`src/rtl/acl_txarq_sched_if.sv`:
```
// Signal bundle between the TX buffer / RX ARQ logic and the ACL TX ARQ scheduler.
// The scheduler connects through the master modport; the surrounding datapath uses slave.
interface acl_txarq_sched_if #(
  parameter int CNT_W = 4
);
  logic             conn_new;
  logic             regi_isMaster;
  logic             tx_slot_p;
  logic             ack_valid_p;
  logic             rx_ARQN;
  logic             rxFLOW;
  logic             buf_valid;
  logic [3:0]       buf_pktype;
  logic [9:0]       buf_len;
  logic             flushcmd;
  logic             tx_go_p;
  logic [3:0]       tx_pktype;
  logic [9:0]       tx_len;
  logic             txSEQN;
  logic             sel_new;
  logic             sel_old;
  logic             sel_zero;
  logic             buf_pop;
  logic [CNT_W-1:0] retx_cnt;
  logic             arq_pending;

  modport master (
    input  conn_new, regi_isMaster, tx_slot_p, ack_valid_p, rx_ARQN, rxFLOW,
           buf_valid, buf_pktype, buf_len, flushcmd,
    output tx_go_p, tx_pktype, tx_len, txSEQN, sel_new, sel_old, sel_zero,
           buf_pop, retx_cnt, arq_pending
  );

  modport slave (
    output conn_new, regi_isMaster, tx_slot_p, ack_valid_p, rx_ARQN, rxFLOW,
           buf_valid, buf_pktype, buf_len, flushcmd,
    input  tx_go_p, tx_pktype, tx_len, txSEQN, sel_new, sel_old, sel_zero,
           buf_pop, retx_cnt, arq_pending
  );
endinterface

```
`src/rtl/acl_txarq_sched.sv`:
```
// Per-slot ACL TX ARQ scheduler: picks new/retransmit/zero-length/NULL-POLL and owns txSEQN.
// Optional macro AUTOFLUSH_EN: flush a payload automatically after MAX_RETX retransmissions.
module acl_txarq_sched #(
  parameter int MAX_RETX = 7,
  parameter int CNT_W    = 4
) (
  input  logic              clk_6M,
  input  logic              rst,
  acl_txarq_sched_if.master bus
);

  typedef enum logic [1:0] {IDLE, PEND, FLUSH} state_t;

  localparam logic [3:0] PKT_NULL = 4'h0;
  localparam logic [3:0] PKT_POLL = 4'h1;
  localparam logic [3:0] PKT_DM1  = 4'h3;

  state_t           state, state_nxt, ack_state;
  logic             seqn, seqn_nxt;
  logic [CNT_W-1:0] cnt, cnt_nxt;
  logic [3:0]       lat_pktype, lat_pktype_nxt, pktype, pktype_nxt;
  logic [9:0]       lat_len, lat_len_nxt, len, len_nxt;
  logic             go, go_nxt, pop, pop_nxt;
  logic             sel_new, sel_new_nxt, sel_old, sel_old_nxt, sel_zero, sel_zero_nxt;
  logic             flush_req;

  always_ff @(posedge clk_6M or posedge rst) begin
    if (rst) begin
      state      <= IDLE;
      seqn       <= 1'b1;
      cnt        <= '0;
      lat_pktype <= '0;
      lat_len    <= '0;
      pktype     <= '0;
      len        <= '0;
      go         <= 1'b0;
      pop        <= 1'b0;
      sel_new    <= 1'b0;
      sel_old    <= 1'b0;
      sel_zero   <= 1'b0;
    end else if (bus.conn_new) begin
      state      <= IDLE;
      seqn       <= 1'b1;
      cnt        <= '0;
      lat_pktype <= '0;
      lat_len    <= '0;
      pktype     <= '0;
      len        <= '0;
      go         <= 1'b0;
      pop        <= 1'b0;
      sel_new    <= 1'b0;
      sel_old    <= 1'b0;
      sel_zero   <= 1'b0;
    end else begin
      state      <= state_nxt;
      seqn       <= seqn_nxt;
      cnt        <= cnt_nxt;
      lat_pktype <= lat_pktype_nxt;
      lat_len    <= lat_len_nxt;
      pktype     <= pktype_nxt;
      len        <= len_nxt;
      go         <= go_nxt;
      pop        <= pop_nxt;
      sel_new    <= sel_new_nxt;
      sel_old    <= sel_old_nxt;
      sel_zero   <= sel_zero_nxt;
    end
  end

  // The ACK is applied first so a coinciding slot decides on the post-ACK state.
  always_comb begin
    ack_state      = state;
    state_nxt      = state;
    seqn_nxt       = seqn;
    cnt_nxt        = cnt;
    lat_pktype_nxt = lat_pktype;
    lat_len_nxt    = lat_len;
    pktype_nxt     = pktype;
    len_nxt        = len;
    go_nxt         = 1'b0;
    pop_nxt        = 1'b0;
    sel_new_nxt    = sel_new;
    sel_old_nxt    = sel_old;
    sel_zero_nxt   = sel_zero;
`ifdef AUTOFLUSH_EN
    flush_req      = bus.flushcmd || (cnt == CNT_W'(MAX_RETX));
`else
    flush_req      = bus.flushcmd;
`endif

    if (bus.ack_valid_p && bus.rx_ARQN) begin
      if (state == PEND) begin
        pop_nxt   = 1'b1;
        seqn_nxt  = ~seqn;
        cnt_nxt   = '0;
        ack_state = IDLE;
      end else if (state == FLUSH) begin
        seqn_nxt  = ~seqn;
        ack_state = IDLE;
      end
    end
    state_nxt = ack_state;

    if (bus.tx_slot_p) begin
      go_nxt       = 1'b1;
      sel_new_nxt  = 1'b0;
      sel_old_nxt  = 1'b0;
      sel_zero_nxt = 1'b0;
      pktype_nxt   = bus.regi_isMaster ? PKT_POLL : PKT_NULL;
      len_nxt      = '0;
      case (ack_state)
        IDLE: begin
          if (bus.buf_valid && bus.rxFLOW) begin
            sel_new_nxt    = 1'b1;
            pktype_nxt     = bus.buf_pktype;
            len_nxt        = bus.buf_len;
            lat_pktype_nxt = bus.buf_pktype;
            lat_len_nxt    = bus.buf_len;
            state_nxt      = PEND;
          end
        end
        PEND: begin
          if (flush_req) begin
            sel_zero_nxt = 1'b1;
            pktype_nxt   = PKT_DM1;
            pop_nxt      = 1'b1;
            cnt_nxt      = '0;
            state_nxt    = FLUSH;
          end else if (bus.rxFLOW) begin
            sel_old_nxt = 1'b1;
            pktype_nxt  = lat_pktype;
            len_nxt     = lat_len;
            if (cnt != {CNT_W{1'b1}}) cnt_nxt = cnt + 1'b1;
          end
        end
        FLUSH: begin
          sel_zero_nxt = 1'b1;
          pktype_nxt   = PKT_DM1;
        end
        default: state_nxt = IDLE;
      endcase
    end
  end

  assign bus.tx_go_p     = go;
  assign bus.tx_pktype   = pktype;
  assign bus.tx_len      = len;
  assign bus.txSEQN      = seqn;
  assign bus.sel_new     = sel_new;
  assign bus.sel_old     = sel_old;
  assign bus.sel_zero    = sel_zero;
  assign bus.buf_pop     = pop;
  assign bus.retx_cnt    = cnt;
  assign bus.arq_pending = (state != IDLE);

endmodule

```
`src/flat_wrapper.sv`:
```
// flat-port wrapper written by rule: the top's interface ports become plain ports
module acl_txarq_sched_flat 
#(
  parameter int MAX_RETX = 7,
  parameter int CNT_W    = 4
)
  (clk_6M, rst, bus_conn_new, bus_regi_isMaster, bus_tx_slot_p, bus_ack_valid_p, bus_rx_ARQN, bus_rxFLOW, bus_buf_valid, bus_buf_pktype, bus_buf_len, bus_flushcmd, bus_tx_go_p, bus_tx_pktype, bus_tx_len, bus_txSEQN, bus_sel_new, bus_sel_old, bus_sel_zero, bus_buf_pop, bus_retx_cnt, bus_arq_pending);
  acl_txarq_sched_if #(.CNT_W(CNT_W)) bus_i ();
  input  logic clk_6M;
  input  logic rst;
  input wire logic [$bits(bus_i.conn_new)-1:0] bus_conn_new;
  input wire logic [$bits(bus_i.regi_isMaster)-1:0] bus_regi_isMaster;
  input wire logic [$bits(bus_i.tx_slot_p)-1:0] bus_tx_slot_p;
  input wire logic [$bits(bus_i.ack_valid_p)-1:0] bus_ack_valid_p;
  input wire logic [$bits(bus_i.rx_ARQN)-1:0] bus_rx_ARQN;
  input wire logic [$bits(bus_i.rxFLOW)-1:0] bus_rxFLOW;
  input wire logic [$bits(bus_i.buf_valid)-1:0] bus_buf_valid;
  input wire logic [$bits(bus_i.buf_pktype)-1:0] bus_buf_pktype;
  input wire logic [$bits(bus_i.buf_len)-1:0] bus_buf_len;
  input wire logic [$bits(bus_i.flushcmd)-1:0] bus_flushcmd;
  output wire logic [$bits(bus_i.tx_go_p)-1:0] bus_tx_go_p;
  output wire logic [$bits(bus_i.tx_pktype)-1:0] bus_tx_pktype;
  output wire logic [$bits(bus_i.tx_len)-1:0] bus_tx_len;
  output wire logic [$bits(bus_i.txSEQN)-1:0] bus_txSEQN;
  output wire logic [$bits(bus_i.sel_new)-1:0] bus_sel_new;
  output wire logic [$bits(bus_i.sel_old)-1:0] bus_sel_old;
  output wire logic [$bits(bus_i.sel_zero)-1:0] bus_sel_zero;
  output wire logic [$bits(bus_i.buf_pop)-1:0] bus_buf_pop;
  output wire logic [$bits(bus_i.retx_cnt)-1:0] bus_retx_cnt;
  output wire logic [$bits(bus_i.arq_pending)-1:0] bus_arq_pending;
  assign bus_i.conn_new = bus_conn_new;
  assign bus_i.regi_isMaster = bus_regi_isMaster;
  assign bus_i.tx_slot_p = bus_tx_slot_p;
  assign bus_i.ack_valid_p = bus_ack_valid_p;
  assign bus_i.rx_ARQN = bus_rx_ARQN;
  assign bus_i.rxFLOW = bus_rxFLOW;
  assign bus_i.buf_valid = bus_buf_valid;
  assign bus_i.buf_pktype = bus_buf_pktype;
  assign bus_i.buf_len = bus_buf_len;
  assign bus_i.flushcmd = bus_flushcmd;
  assign bus_tx_go_p = bus_i.tx_go_p;
  assign bus_tx_pktype = bus_i.tx_pktype;
  assign bus_tx_len = bus_i.tx_len;
  assign bus_txSEQN = bus_i.txSEQN;
  assign bus_sel_new = bus_i.sel_new;
  assign bus_sel_old = bus_i.sel_old;
  assign bus_sel_zero = bus_i.sel_zero;
  assign bus_buf_pop = bus_i.buf_pop;
  assign bus_retx_cnt = bus_i.retx_cnt;
  assign bus_arq_pending = bus_i.arq_pending;
  acl_txarq_sched #(.MAX_RETX(MAX_RETX), .CNT_W(CNT_W)) u_core (.clk_6M(clk_6M), .rst(rst), .bus(bus_i));
endmodule
```
`config.mk`:
```
export PLATFORM = asap7
export DESIGN_NAME = acl_txarq_sched_flat
export DESIGN_NICKNAME = d
export VERILOG_FILES = /design/src/rtl/acl_txarq_sched_if.sv /design/src/rtl/acl_txarq_sched.sv /design/src/flat_wrapper.sv
export SDC_FILE = /design/constraint.sdc
export NUM_CORES = 1
export LEC_CHECK = 0
export ABC_AREA = 1
export BUFFER_PORTS_ARGS = -buffer_cell BUFx2_ASAP7_75t_R
export CAP_MARGIN = 20
export CORE_ASPECT_RATIO = 1.1
export CORE_MARGIN = 0.5
export CORE_UTILIZATION = 48
export CORNER = WC
export DETAILED_ROUTE_END_ITERATION = 6
export MAX_ROUTING_LAYER = M5
export PLACE_DENSITY = 0.71
export SYNTH_ARGS = -nofsm -noshare
export SYNTH_HDL_FRONTEND = slang
export SYNTH_SLANG_ARGS = --single-unit
```
`constraint.sdc`:
```
# times in ps, capacitances in fF
create_clock -name clk_6M -period 525 [get_ports clk_6M]
set_clock_uncertainty 10 [all_clocks]
set_input_delay 52.5 -clock clk_6M [delete_from_list [all_inputs] [get_ports clk_6M]]
set_output_delay 52.5 -clock clk_6M [all_outputs]
set_load 5 [all_outputs]
```
# ---- Word-level counts from Yosys, hierarchy flattened
# Cells that the tools add are included.
dict set report classes {
  n_reduce_logical 11
  n_eq_ne 5
  muxes 62
  addsub 1
  n_bitwise 1
}
# cell count
set op_table {}
lappend op_table {{two-way mux 10 bit} 9}
lappend op_table {{two-way mux 4 bit} 17}
lappend op_table {{two-way mux 1 bit} 25}
lappend op_table {{case mux 10 bit (2 select lines)} 1}
lappend op_table {{two-way mux 2 bit} 7}
lappend op_table {{case mux 4 bit (3 select lines)} 1}
lappend op_table {{nonzero test 2 bit} 5}
lappend op_table {{case mux 2 bit (3 select lines)} 1}
lappend op_table {{adder 4 x 1 -> 4 bit, second input constant} 1}
lappend op_table {{== test 2 x 1 -> 1 bit, second input constant} 2}
lappend op_table {{== test 2 bit, second input constant} 2}
lappend op_table {{!= test 4 bit, second input constant} 1}
lappend op_table {{AND reduction 3 bit} 1}
lappend op_table {{nonzero test 3 bit} 1}
lappend op_table {{logical AND 1 bit} 2}
lappend op_table {{zero test 2 bit} 1}
lappend op_table {{case mux 1 bit (2 select lines)} 1}
lappend op_table {{AND reduction 2 bit} 1}
lappend op_table {{NOT 1 bit} 1}
dict set report totals {
  input_bits 24
  elab_cells 92
  regBits 40
  out_inout_bits 25
}

# ---- Longest topological paths before layout
# Gate-level depths: netlist (run 1).
dict set report logic_depth {
  word_depth 9
  mapped_depth 8
  ltp_nobuf 7
}

# ---- Worst setup path before layout (run 1)
# OpenSTA, ideal clock, no wires.
dict set report synth_path {
  kind {reg2reg}
  start {register u_core.state[1]}
  end {register u_core.pktype[1] (netlist: u_core.bus.tx_pktype[1])}
  setup_ps 35.8
  t_required_ps 479.2
  arrival_ps 366.7
  path_stages_with_launch 7
  synth_period_minus_slack_ps 412.5
  slack_ps 112.5
  path_buffers 1
  cell_sequence {DFFASRHQNx1 > INVx2 > MAJx2 > OAI21x1 > BUFx12f > NAND3x2 > NAND2x2}
}
dict set report synth_between {
  elab_chain_cells 8
  elab_cells_between_ends 11
  classes_between {eq/ne (4); mux (6); reduce/logical (1)}
}
# item line_no
set synth_lines {}
lappend synth_lines {{start: declaration} acl_txarq_sched.sv:18} ;# state_t state, state_nxt, ack_state;
lappend synth_lines {{start signal: assignment} acl_txarq_sched.sv:55} ;# state <= state_nxt;
lappend synth_lines {{== test 2 bit} acl_txarq_sched.sv:97} ;# end else if (state == FLUSH) begin
lappend synth_lines {{two-way mux 2 bit} acl_txarq_sched.sv:97}
lappend synth_lines {{two-way mux 2 bit} acl_txarq_sched.sv:92} ;# if (state == PEND) begin
lappend synth_lines {{two-way mux 2 bit *} acl_txarq_sched.sv:91} ;# if (bus.ack_valid_p && bus.rx_ARQN) begin
lappend synth_lines {{== test 2 bit, or another cell as far along} acl_txarq_sched.sv:111} ;# case (ack_state)
lappend synth_lines {{case mux 4 bit (3 select lines) *} acl_txarq_sched.sv:111}
lappend synth_lines {{two-way mux 4 bit *} acl_txarq_sched.sv:104} ;# if (bus.tx_slot_p) begin
lappend synth_lines {{two-way mux 4 bit *} acl_txarq_sched.sv:41} ;# end else if (bus.conn_new) begin
lappend synth_lines {{end signal: assignment} acl_txarq_sched.sv:60} ;# pktype <= pktype_nxt;
lappend synth_lines {{end: declaration} acl_txarq_sched.sv:21} ;# logic [3:0] lat_pktype, lat_pktype_nxt, pktype, pktype_nxt;
# Every way passes the cells marked *; elsewhere a longest branch is shown, timed or not. The select of a mux whose other input is x is not followed.
# A chain may end at the register's enable or synchronous reset.

# ---- Worst setup path after layout (run 1)
dict set report layout_path {
  start {register u_core.state[1]}
  end {register u_core.len[1] (netlist: u_core.bus.tx_len[1])}
}
dict set report layout_between {
  elab_chain_cells 8
  elab_cells_between_ends 10
  classes_between {eq/ne (3); mux (6); reduce/logical (1)}
}
# item line_no
set layout_lines {}
lappend layout_lines {{== test 2 bit} acl_txarq_sched.sv:97}
lappend layout_lines {{two-way mux 2 bit} acl_txarq_sched.sv:97}
lappend layout_lines {{two-way mux 2 bit} acl_txarq_sched.sv:92}
lappend layout_lines {{two-way mux 2 bit *} acl_txarq_sched.sv:91}
lappend layout_lines {{== test 2 x 1 -> 1 bit / zero test 2 bit (equally long branches)} acl_txarq_sched.sv:111}
lappend layout_lines {{case mux 10 bit (2 select lines) *} acl_txarq_sched.sv:111}
lappend layout_lines {{two-way mux 10 bit *} acl_txarq_sched.sv:104}
lappend layout_lines {{two-way mux 10 bit *} acl_txarq_sched.sv:41}
lappend layout_lines {{end signal: assignment} acl_txarq_sched.sv:61} ;# len <= len_nxt;
lappend layout_lines {{end: declaration} acl_txarq_sched.sv:22} ;# logic [9:0] lat_len, lat_len_nxt, len, len_nxt;
# Marked as above.

==> results of run 1 <==
==> kinds of logic after synthesis <==
group / count (synthesis)
and+or+nand+nor: 104
buffers and inverters: 61
AOI/OAI and AO/OA: 49
DFF: 40
xor gates and xnor gates: 1
adders and majority gates: 1
other: 1
==> how the worst max path moves through the flow <==
stage / startpoint / endpoint / slack, ps / depth (start not counted)
finish: u_core.state[1]$_DFF_PP0_ / u_core.bus.tx_len[1]$_DFFE_PP0P_ / 83 / 6
global route: u_core.state[0]$_DFF_PP0_ / u_core.bus.tx_pktype[2]$_DFFE_PP0P_ / 70 / 6
CTS: u_core.state[1]$_DFF_PP0_ / u_core.bus.tx_len[1]$_DFFE_PP0P_ / 85 / 6
detailed placement: u_core.state[0]$_DFF_PP0_ / u_core.bus.tx_pktype[3]$_DFFE_PP0P_ / 90 / 6
global placement: u_core.state[0]$_DFF_PP0_ / u_core.bus.tx_pktype[3]$_DFFE_PP0P_ / 94 / 6
floorplan: u_core.state[1]$_DFF_PP0_ / u_core.bus.tx_pktype[1]$_DFFE_PP0P_ / 113 / 6
==> per-stage QoR <==
stage / cells / setup WS [ps]
floorplan: 296 / 113
global placement: 411 / 93.7
detailed placement: 411 / 90.1
CTS: 436 / 84.8
global route: 436 / 69.5
finish: 436 / 83.1
==> flip-flops by register name, summed over array words and instances, names as in the netlist <==
| signal | cells |
|---|---|
| u_core.bus.tx_len | 10 |
| u_core.lat_len | 10 |
| u_core.bus.retx_cnt | 4 |
| u_core.bus.tx_pktype | 4 |
| u_core.lat_pktype | 4 |
| u_core.state | 2 |
| u_core.bus.buf_pop | 1 |
| u_core.bus.sel_new | 1 |
| u_core.bus.sel_old | 1 |
| u_core.bus.sel_zero | 1 |
| u_core.bus.txSEQN | 1 |
| u_core.bus.tx_go_p | 1 |
==> layer usage <==
layer,global-route usage (%),share of wire (%)
M2,19.8,38
M3,16.8,51
M4,2.15,7.5
M5,2.96,4.1
M6,-,0
M7,-,0
==> repair_timing <==
action | in CTS | in global routing
endpoints found under the hold margin | 36 | 0
hold buffers | 17 | 0
setup buffers | 0 | 0
gates resized for setup | 0 | 0
==> power by group through the flow <==
stage                     registers [mW]  clock network [mW]  logic [mW]
after global routing              0.0535              0.0412      0.0423
after floorplan                   0.0545                   0      0.0316
final                             0.0533              0.0386      0.0401
after global placement            0.0548                   0      0.0384
after detailed placement          0.0549                   0      0.0386
after CTS                         0.0533              0.0392      0.0403
==> area by class of cell <==
| type | instances | area [sq um] | area share (%) |
|---|---|---|---|
| clock inverter | 2 | 0.175 | 0.372 |
| sequential | 40 | 15.2 | 32.3 |
| tie | 40 | 1.75 | 3.72 |
| timing repair buffer | 71 | 5.21 | 11.1 |
| inverter | 54 | 2.55 | 5.43 |
| tap | 68 | 1.98 | 4.22 |
| multi-input combinational | 155 | 19.6 | 41.8 |
| clock buffer | 6 | 0.539 | 1.15 |
==> tightest hold or removal path: cells and delay by family <==
family	cells	cell delay, ps
buf+inv	1	29
compound gates	2	27
simple gates	1	32
==> synthesized netlist by cell type (all sizes together) <==
library cell | number | area, sq um
TIEHI | 1 | 0.0437
OAI22 | 3 | 0.437
AND2 | 16 | 1.40
OA21 | 2 | 0.204
AND3 | 2 | 0.175
XNOR2 | 1 | 0.160
AO21 | 6 | 0.525
OR2 | 1 | 0.0875
NAND3 | 16 | 3.88
OR4 | 1 | 0.102
OR3 | 4 | 0.350
BUF | 7 | 1.12
NAND2 | 51 | 6.27
OA211 | 1 | 0.117
AOI21 | 23 | 2.68
OAI21 | 14 | 1.63
NOR2 | 11 | 1.02
NOR3 | 2 | 0.452
INV | 54 | 2.54
DFFASRHQN | 40 | 15.2
MAJ | 1 | 0.131
==> metrics, run 1 <==
status completed; most frequent cells in the layout BUFx2 (74), INVx1 (48), DFFASRHQNx1 (40), TIEHIx1 (40), NAND2x2 (31); Compound-Gate Fraction of Synth Area 14.5%; core area 77.8 sq um; n_diodes 0; Post-Syn Area 38.5 sq um; Max transition margin 39.4%; crit-path max FO 9; power per cell area 2810 nW/um^2; Max stage delay on crit path 134 ps; combinational power share 30.4%; Worst R2R Setup Slack 83 ps; Synth Register Bits 40; Num Clock Sinks 40; WP data required 568 ps; register area share after synthesis 39.4%; design internal power 79.2 uW; maxcap violations 0; Tcrit/Tclk final 84.2%; Slowest-stage cell, CP DFFASRHQNx1; setup TNS 0 ps; vias per inst 5.69; row count 34; Crit. End Element flop; most common cell after layout, fill and taps aside BUFx2; adder-cell share of the synthesized area 0.341%; Detailed Routing Iterations Pass 1 2; Gate Count Post-Synth 257; GRT Resource Usage Total 11.1%; Fin. Hold Viols 0; Initial Util 49.5%; FF-to-FF End u_core.bus.tx_len[1]$_DFFE_PP0P_; clock tree buffer depth 2; CTS tree built; Root Buffer BUFx2; hold path endpoint u_core.bus.tx_pktype[0]$_DFFE_PP0P_; crit-path leading delay family flip-flops; clock latency on the worst-skew pair 84 ps; Routed Wire Length 613 um; PortBufs 48; DR WL/cell 1.41 um; worst r2r src u_core.state[1]$_DFF_PP0_; wire length on M2 230 um; Worst-path clk slew 66 ps; Die Area 99.1 sq um; Worst Reg-to-Reg Cells 6; Setup Crit Path Kind flop to flop; fillers 441; FMAX 2260 MHz; CP cell instances INVx2, MAJx2, OAI21x1, BUFx3, NAND3x2, NAND2x2; hold path start bus_regi_isMaster; RSZ-0062 raised after global routing false; CP bufs+invs 2; NetSw 52.3 uW; # nets final 391; Arrival @ worst endpoint 485 ps; fin area 47.0 sq um; Min Hold Slack 12.8 ps; Initial DRC Count 34; setup violators final 0; M4 Routed Length 46 um; DP HPWL 476 um; first-pass GRT wire length 1070 um; DR WL M3 311 um; Reg power frac 40.4%; Max rail drop VDD 1300 uV; GRT Residual Overflow 0; H-tree depth 2; Area Overhead vs Synth 22.1%; DRC 0; Pleak 461 nW; total power 132 uW; clock power share 29.2%; DIE WIDTH 9.54 um; RePlAce Congestion 0.538; Hold Path Class input port to flop; worst slew pin tran 194 ps; placed inst area 45.0 sq um; final slew viol count 0; Distinct cells, synth 31; Num CTS Buffers 5; Simple-Gate Fraction of Synth Area 35.7%; share of layout cells above drive strength 1 40.8%; largest net degree at the start of global routing 30; vias in the first global route 2421; Hold Path Depth 4; Util after Layout 60.4%; Boundary Pins 49; fin crit period 442 ps; main combinational cell family by area after synthesis simple AND/OR/NAND/NOR gates; Post-DRT Antenna Nets 0; die height 10.4 um; Avg Inst Size Synth 0.150 sq um; post-synthesis xor/xnor area fraction 0.417%; Yosys warnings 1; Critical Path Start Type flop; Switching Share 39.6%; via count 2482
Note: power is estimated with default switching activity, not from simulation.
==> run 2: changes to the inputs <==
- ABC_AREA: 1 -> 0
- PLACE_DENSITY: 0.71 -> 0.73
- clock period: 525 -> 440 ps (I/O delays scaled with it)
==> metrics, run 2 <==
largest net degree at the start of global routing 28 (-6.7%); most frequent cells in the layout BUFx2 (86), INVx1 (43), DFFASRHQNx1 (40), TIEHIx1 (40), AO21x1 (15); Synth async-reset ratio 100% (unchanged); PortBufs 48 (unchanged); wire length on M2 207 um (-10%); status completed; setup TNS 0 ps (unchanged); RePlAce Congestion 0.546 (+1.5%); DR WL/cell 1.49 um (+6.3%); Crit. End Element flop; Worst-path clk slew 63 ps (-3 ps); Max transition margin 40.3% (+0.93 points); FMAX 2460 MHz (+8.7%); Commonest cells post-synth INVx1 (44), DFFASRHQNx1 (40), AO21x1 (15); Gate Count Post-Synth 191 (-26%); final non-filler cell total 370 (-15%); power per cell area 3430 nW/um^2 (+22%); crit-path max FO 14 (+5); Avg Inst Size Synth 0.156 sq um (+4.3%); Num Clock Sinks 40 (unchanged); Critical Path Start Type flop; core area 60.4 sq um (-22%); share of layout cells above drive strength 1 45.5% (+4.7 points); Max rail drop VDD 1160 uV (-11%); Area Overhead vs Synth 30.7%; Num CTS Buffers 5 (unchanged); CP cell instances AO21x1, AND5x2, NOR2x1, AO22x2; Max stage delay on crit path 126 ps (-8 ps); CP bufs+invs 0 (-2); Worst Reg-to-Reg Cells 4 (-2); die height 9.27 um (-11%); Worst R2R Setup Slack 33 ps (-50 ps); H-tree depth 2 (unchanged); Yosys warnings 1 (unchanged); crit-path leading delay family simple AND/OR/NAND/NOR gates; DIE WIDTH 8.52 um (-11%); n_diodes 0 (unchanged); vias per inst 5.89 (+3.5%); Tcrit/Tclk final 92.4% (+8.2 points); Post-Syn Area 29.8 sq um (-22%); # nets final 333 (-15%); vias in the first global route 2061 (-15%); top-count cell post-synth INVx1; GRT Resource Usage Total 11.7% (+0.64 points); Fin. Hold Viols 0 (unchanged); total power 134 uW (+1.5%); DP HPWL 381 um (-20%); Area contributors post-synth DFFASRHQNx1 (51%), AO222x2 (7.0%), INVx1 (6.4%); via count 2179 (-12%); clock tree buffer depth 2 (unchanged); CTS tree built; Root Buffer BUFx2; DR WL M3 276 um (-11%); Initial DRC Count 41 (+21%); Synth Register Bits 40 (unchanged); FF-to-FF End u_core.lat_len[6]$_DFFE_PP0P_; Hold Path Class input port to asynchronous set/reset pin; Pleak 398 nW (-14%); row count 30 (-12%); Slowest-stage cell, CP DFFASRHQNx1; RSZ-0062 raised after global routing false; DRC 0 (unchanged); Initial Util 49.4% (about the same); Detailed Routing Iterations Pass 1 4 (+2); Routed Wire Length 553 um (-9.8%); Boundary Pins 49 (unchanged); final slew viol count 0 (unchanged); worst slew pin tran 191 ps (-2.98 ps); Crit path depth 4 (-2); Die Area 79.0 sq um (-20%); Distinct cells, synth 35 (+13%); M4 Routed Length 46 um (unchanged); worst r2r src u_core.state[0]$_DFF_PP0_; most common cell after layout, fill and taps aside BUFx2; WP data required 484 ps (-84 ps); Post-synth top flop DFFASRHQNx1; CP Launch Point u_core.state[0]$_DFF_PP0_; GRT Residual Overflow 0 (unchanged); cell taking the most area after synthesis DFFASRHQNx1; Post-DRT Antenna Nets 0 (unchanged); clock latency on the worst-skew pair 82 ps (-2 ps); first-pass GRT wire length 881 um (-18%); Arrival @ worst endpoint 451 ps (-34 ps); maxcap violations 0 (unchanged); register area share after synthesis 50.8% (+11 points); Setup Crit Path Kind flop to flop; setup violators final 0 (unchanged); Cells after DPL 331 (-19%); Synth top area share 50.8% (+11 points); fin crit period 407 ps (-35.3 ps)
==> run 2: cell types whose count changed after synthesis, sizes merged, moves of 5 or more <==
cell / before / now
AND2: 16 / 6
AND3: 2 / 7
AO21: 6 / 15
AO22: 0 / 13
AO222: 0 / 12
AOI21: 23 / 1
INV: 54 / 46
NAND2: 51 / 7
NAND3: 16 / 0
NOR2: 11 / 6
OAI21: 14 / 4
==> run 2: layer usage <==
layer	track usage, %	vias to the layer above	part of all wire, %
M1	-	846	-
M2	20.8	1178	37
M3	17.8	128	50
M4	2.19	27	8.3
M5	3.41	0	4.2
M6	-	0	0
M7	-	-	0
==> run 2: through the flow <==
step                      setup slack (ps)  instance area [sq um]  utilization, %  hold slack (ps)
final                                 33.5                   39.0            64.6             4.03
after global routing                  26.6                   39.0            64.6             1.34
after CTS                             10.0                   38.1            63.1            0.239
after detailed placement              20.8                   35.8            59.3             73.6
after global placement                24.4                   35.8            59.3             73.5
after floorplan                       63.4                   31.6               -             45.0
==> run 2: area by class of cell <==
cell class	count	area [sq um]
tap	60	1.75
inverter	46	2.06
sequential	40	15.2
timing repair buffer	82	5.99
clock inverter	1	0.102
multi-input combinational	94	11.4
clock buffer	7	0.773
tie	40	1.75
fill	321	21.4
==> run 2: cell families after synthesis <==
kind of cell,Yosys count,synth area share [%]
buffers and inverters,56,11.0
AOI/OAI and AO/OA,55,24.6
DFF,40,50.8
and+or+nand+nor,37,12.4
xor gates and xnor gates,2,1.07
other,1,0.147
==> run 2: what timing repair did <==
action | 4_1_cts | 5_1_grt
setup buffers | 0 | 0
hold buffers | 19 | 12
endpoints found under the setup margin | 0 | 4
gates resized for setup | 0 | 1
hold endpoints to repair | 49 | 12
==> run 2: power by group <==
part	leakage, nW	internal (mW)	switching, mW
sequential	75.6	0.0519	0.000891
combinational	308	0.0111	0.0158
clock	15.0	0.0253	0.0284
==> run 2: worst register-to-register path, delay by kind of cell (launching register included) <==
kind               cells  stage delay [ps]
and+or+nand+nor        2              130
DFF                    1              126
AOI/OAI and AO/OA      2              113
==> run 2: worst max-delay path by stage <==
| stage | endpoint |
|---|---|
| 2_1_floorplan | u_core.lat_len[0]$_DFFE_PP0P_ |
| 3_3_place_gp | u_core.bus.tx_pktype[3]$_DFFE_PP0P_ |
| 3_5_place_dp | u_core.bus.tx_len[9]$_DFFE_PP0P_ |
| 4_1_cts | u_core.bus.tx_pktype[2]$_DFFE_PP0P_ |
| 5_1_grt | u_core.lat_pktype[3]$_DFFE_PP0P_ |
| 6_report | u_core.lat_len[6]$_DFFE_PP0P_ |
==> run 3: changes to the inputs <==
- CORE_UTILIZATION: 48 -> 55
- GPL_TIMING_DRIVEN: not set -> 0
- PLACE_DENSITY: 0.73 -> 0.81
- REMOVE_ABC_BUFFERS: not set -> 1
==> metrics, run 3 (synthesized netlist as in run 2, its figures left out) <==
Post-DRT Antenna Nets 0 (unchanged); placed inst area 36.0 sq um (+0.49%); Hold Path Depth 3; Initial DRC Count 76 (+85%); WP data required 486 ps (about the same); CTS tree built; vias in the first global route 2211 (+7.3%); register area 15.2 sq um (unchanged); Worst Reg-to-Reg Cells 5 (+1); GR peak layer M3; row count 28 (-6.7%); Crit. End Element flop; most frequent cells in the layout BUFx2 (92), INVx1 (43), DFFASRHQNx1 (40), TIEHIx1 (40), AO21x1 (15); Worst-path clk slew 66 ps (+3 ps); Setup Crit Path Kind flop to flop; Area Overhead vs Synth 32.9%; vias per inst 6.05 (+2.7%); DR WL/cell 1.54 um (+3.2%); FMAX 2330 MHz (-5.4%); PortBufs 48 (unchanged); setup violators final 0 (unchanged); crit-path max FO 27 (+13); GRT Resource Usage Total 13.7% (+2.0 points); Tcrit/Tclk final 97.7% (+5.3 points); Cells after DPL 326 (-1.5%); Fin. Hold Viols 0 (unchanged); fillers 280 (-13%); Root Buffer BUFx2; Multi-input gate area 11.5 sq um (+0.51%); Arrival @ worst endpoint 476 ps (+25 ps); Detailed Routing Iterations Pass 1 3 (-1); RePlAce Congestion 0.530 (-2.9%); share of layout cells above drive strength 1 47.2% (+1.7 points); Critical Path Start Type flop; die height 8.73 um (-5.9%); Num CTS Buffers 5 (unchanged); DIE WIDTH 8.02 um (-5.8%); Routed Wire Length 577 um (+4.3%); Num Clock Sinks 40 (unchanged); Boundary Pins 49 (unchanged); first-pass GRT wire length 954 um (+8.3%); H-tree depth 2 (unchanged); Util after Layout 75.3% (+11 points); most common cell after layout, fill and taps aside BUFx2; Max transition margin 39.3% (-0.95 points); n_diodes 0 (unchanged); maxcap violations 0 (unchanged); Initial Util 56.7% (+7.2 points); clock tree buffer depth 2 (unchanged); Pleak 413 nW (+3.7%); power per cell area 3140 nW/um^2 (-8.6%); Slowest-stage cell, CP DFFASRHQNx1; Hold Path Class input port to flop; core area 52.7 sq um (-13%); GRT Residual Overflow 0 (unchanged); DP HPWL 386 um (+1.3%); DRC 0 (unchanged); fin area 39.7 sq um (+1.7%); M2 Use GR 21.7% (+0.94 points); final slew viol count 0 (unchanged); Die Area 70.0 sq um (-11%); fin crit period 430 ps (+23.2 ps); Max rail drop VDD 1030 uV (-11%); M4 Usage GRT 3.02% (+0.83 points); via count 2262 (+3.8%); largest net degree at the start of global routing 28 (unchanged); worst slew pin tran 194 ps (+3.03 ps); GR Util M3 22.9% (+5.1 points); CP cell instances BUFx3, AO31x2, AND5x2, AND2x4, AO222x2; # nets final 341 (+2.4%); RSZ-0062 raised after global routing false; status completed; Max stage delay on crit path 114 ps (-12 ps); clock latency on the worst-skew pair 85 ps (+3 ps); final non-filler cell total 374 (+1.1%)
[run 3: cell count changes in the layout (fill, tap and decap cells not counted)]
| cell | change |
|---|---|
| INVx3 | +1 |
| BUFx2 | +6 |
| BUFx10 | -2 |
| NOR2x2 | +1 |
| INVx5 | -1 |
| BUFx12f | +2 |
| INVx4 | +1 |
| NOR2x1 | -1 |
| INVx6 | +1 |
[run 3: area by class of cell]
| type | count | area share, % |
|---|---|---|
| clock buffers | 5 | 0.919 |
| clock inverters | 3 | 0.698 |
| inverters | 46 | 5.18 |
| multi-input cells | 94 | 28.9 |
| flip-flops and latches | 40 | 38.2 |
| well taps | 56 | 4.12 |
| tie cells | 40 | 4.41 |
| repair buffers | 90 | 17.5 |
[run 3: metal layers]
layer	vias to the layer above	wire length [um]
M1	862	-
M2	1193	192
M3	173	308
M4	34	52
M5	0	23
M6	0	0
M7	-	0
[run 3: worst max-delay path, delay by kind of cell (launching register included)]
family	cells	cell delay, ps
simple gates	2	135
buf+inv	1	41
compound gates	2	97
flops	1	114
[run 3: path summary, 6_finish.rpt]
path                                                             to  slack [ps]                     startpoint
worst max-delay path            u_core.bus.tx_pktype[3]$_DFFE_PP0P_          10      u_core.state[1]$_DFF_PP0_
worst min-delay path               u_core.bus.tx_len[7]$_DFFE_PP0P_           4                 bus_buf_len[7]
worst max register to register  u_core.bus.tx_pktype[3]$_DFFE_PP0P_          10      u_core.state[1]$_DFF_PP0_
worst min register to register        u_core.lat_len[1]$_DFFE_PP0P_          89  u_core.lat_len[1]$_DFFE_PP0P_
max in group asynchronous             u_core.lat_len[0]$_DFFE_PP0P_         326                            rst
min in group asynchronous                 u_core.state[1]$_DFF_PP0_          19                            rst
[run 3: what timing repair did]
item,4_1_cts,5_1_grt
hold endpoints to repair,47,6
setup endpoints to repair,20,14
resized for setup,0,2
hold buffers,29,5
setup buffers,4,2
[run 3: power breakdown]
group / switching, mW / internal [mW] / total [mW]
clock: 0.0301 / 0.0124 / 0.0426
combinational: 0.0164 / 0.0123 / 0.0290
sequential: 0.000882 / 0.0519 / 0.0529
[run 3: per-stage QoR]
step / total power, mW / setup TNS [ps] / hold WS, ps / worst slack, ps
global placement: 0.0774 / -244 / 73.2 / -24.1
finish: 0.124 / 0 / 4.50 / 10.2
detailed placement: 0.0788 / -218 / 67.8 / -22.7
floorplan: 0.0701 / 0 / 45.0 / 25.8
CTS: 0.124 / 0 / 0.198 / 11.3
global route: 0.128 / 0 / 0.655 / 5.34
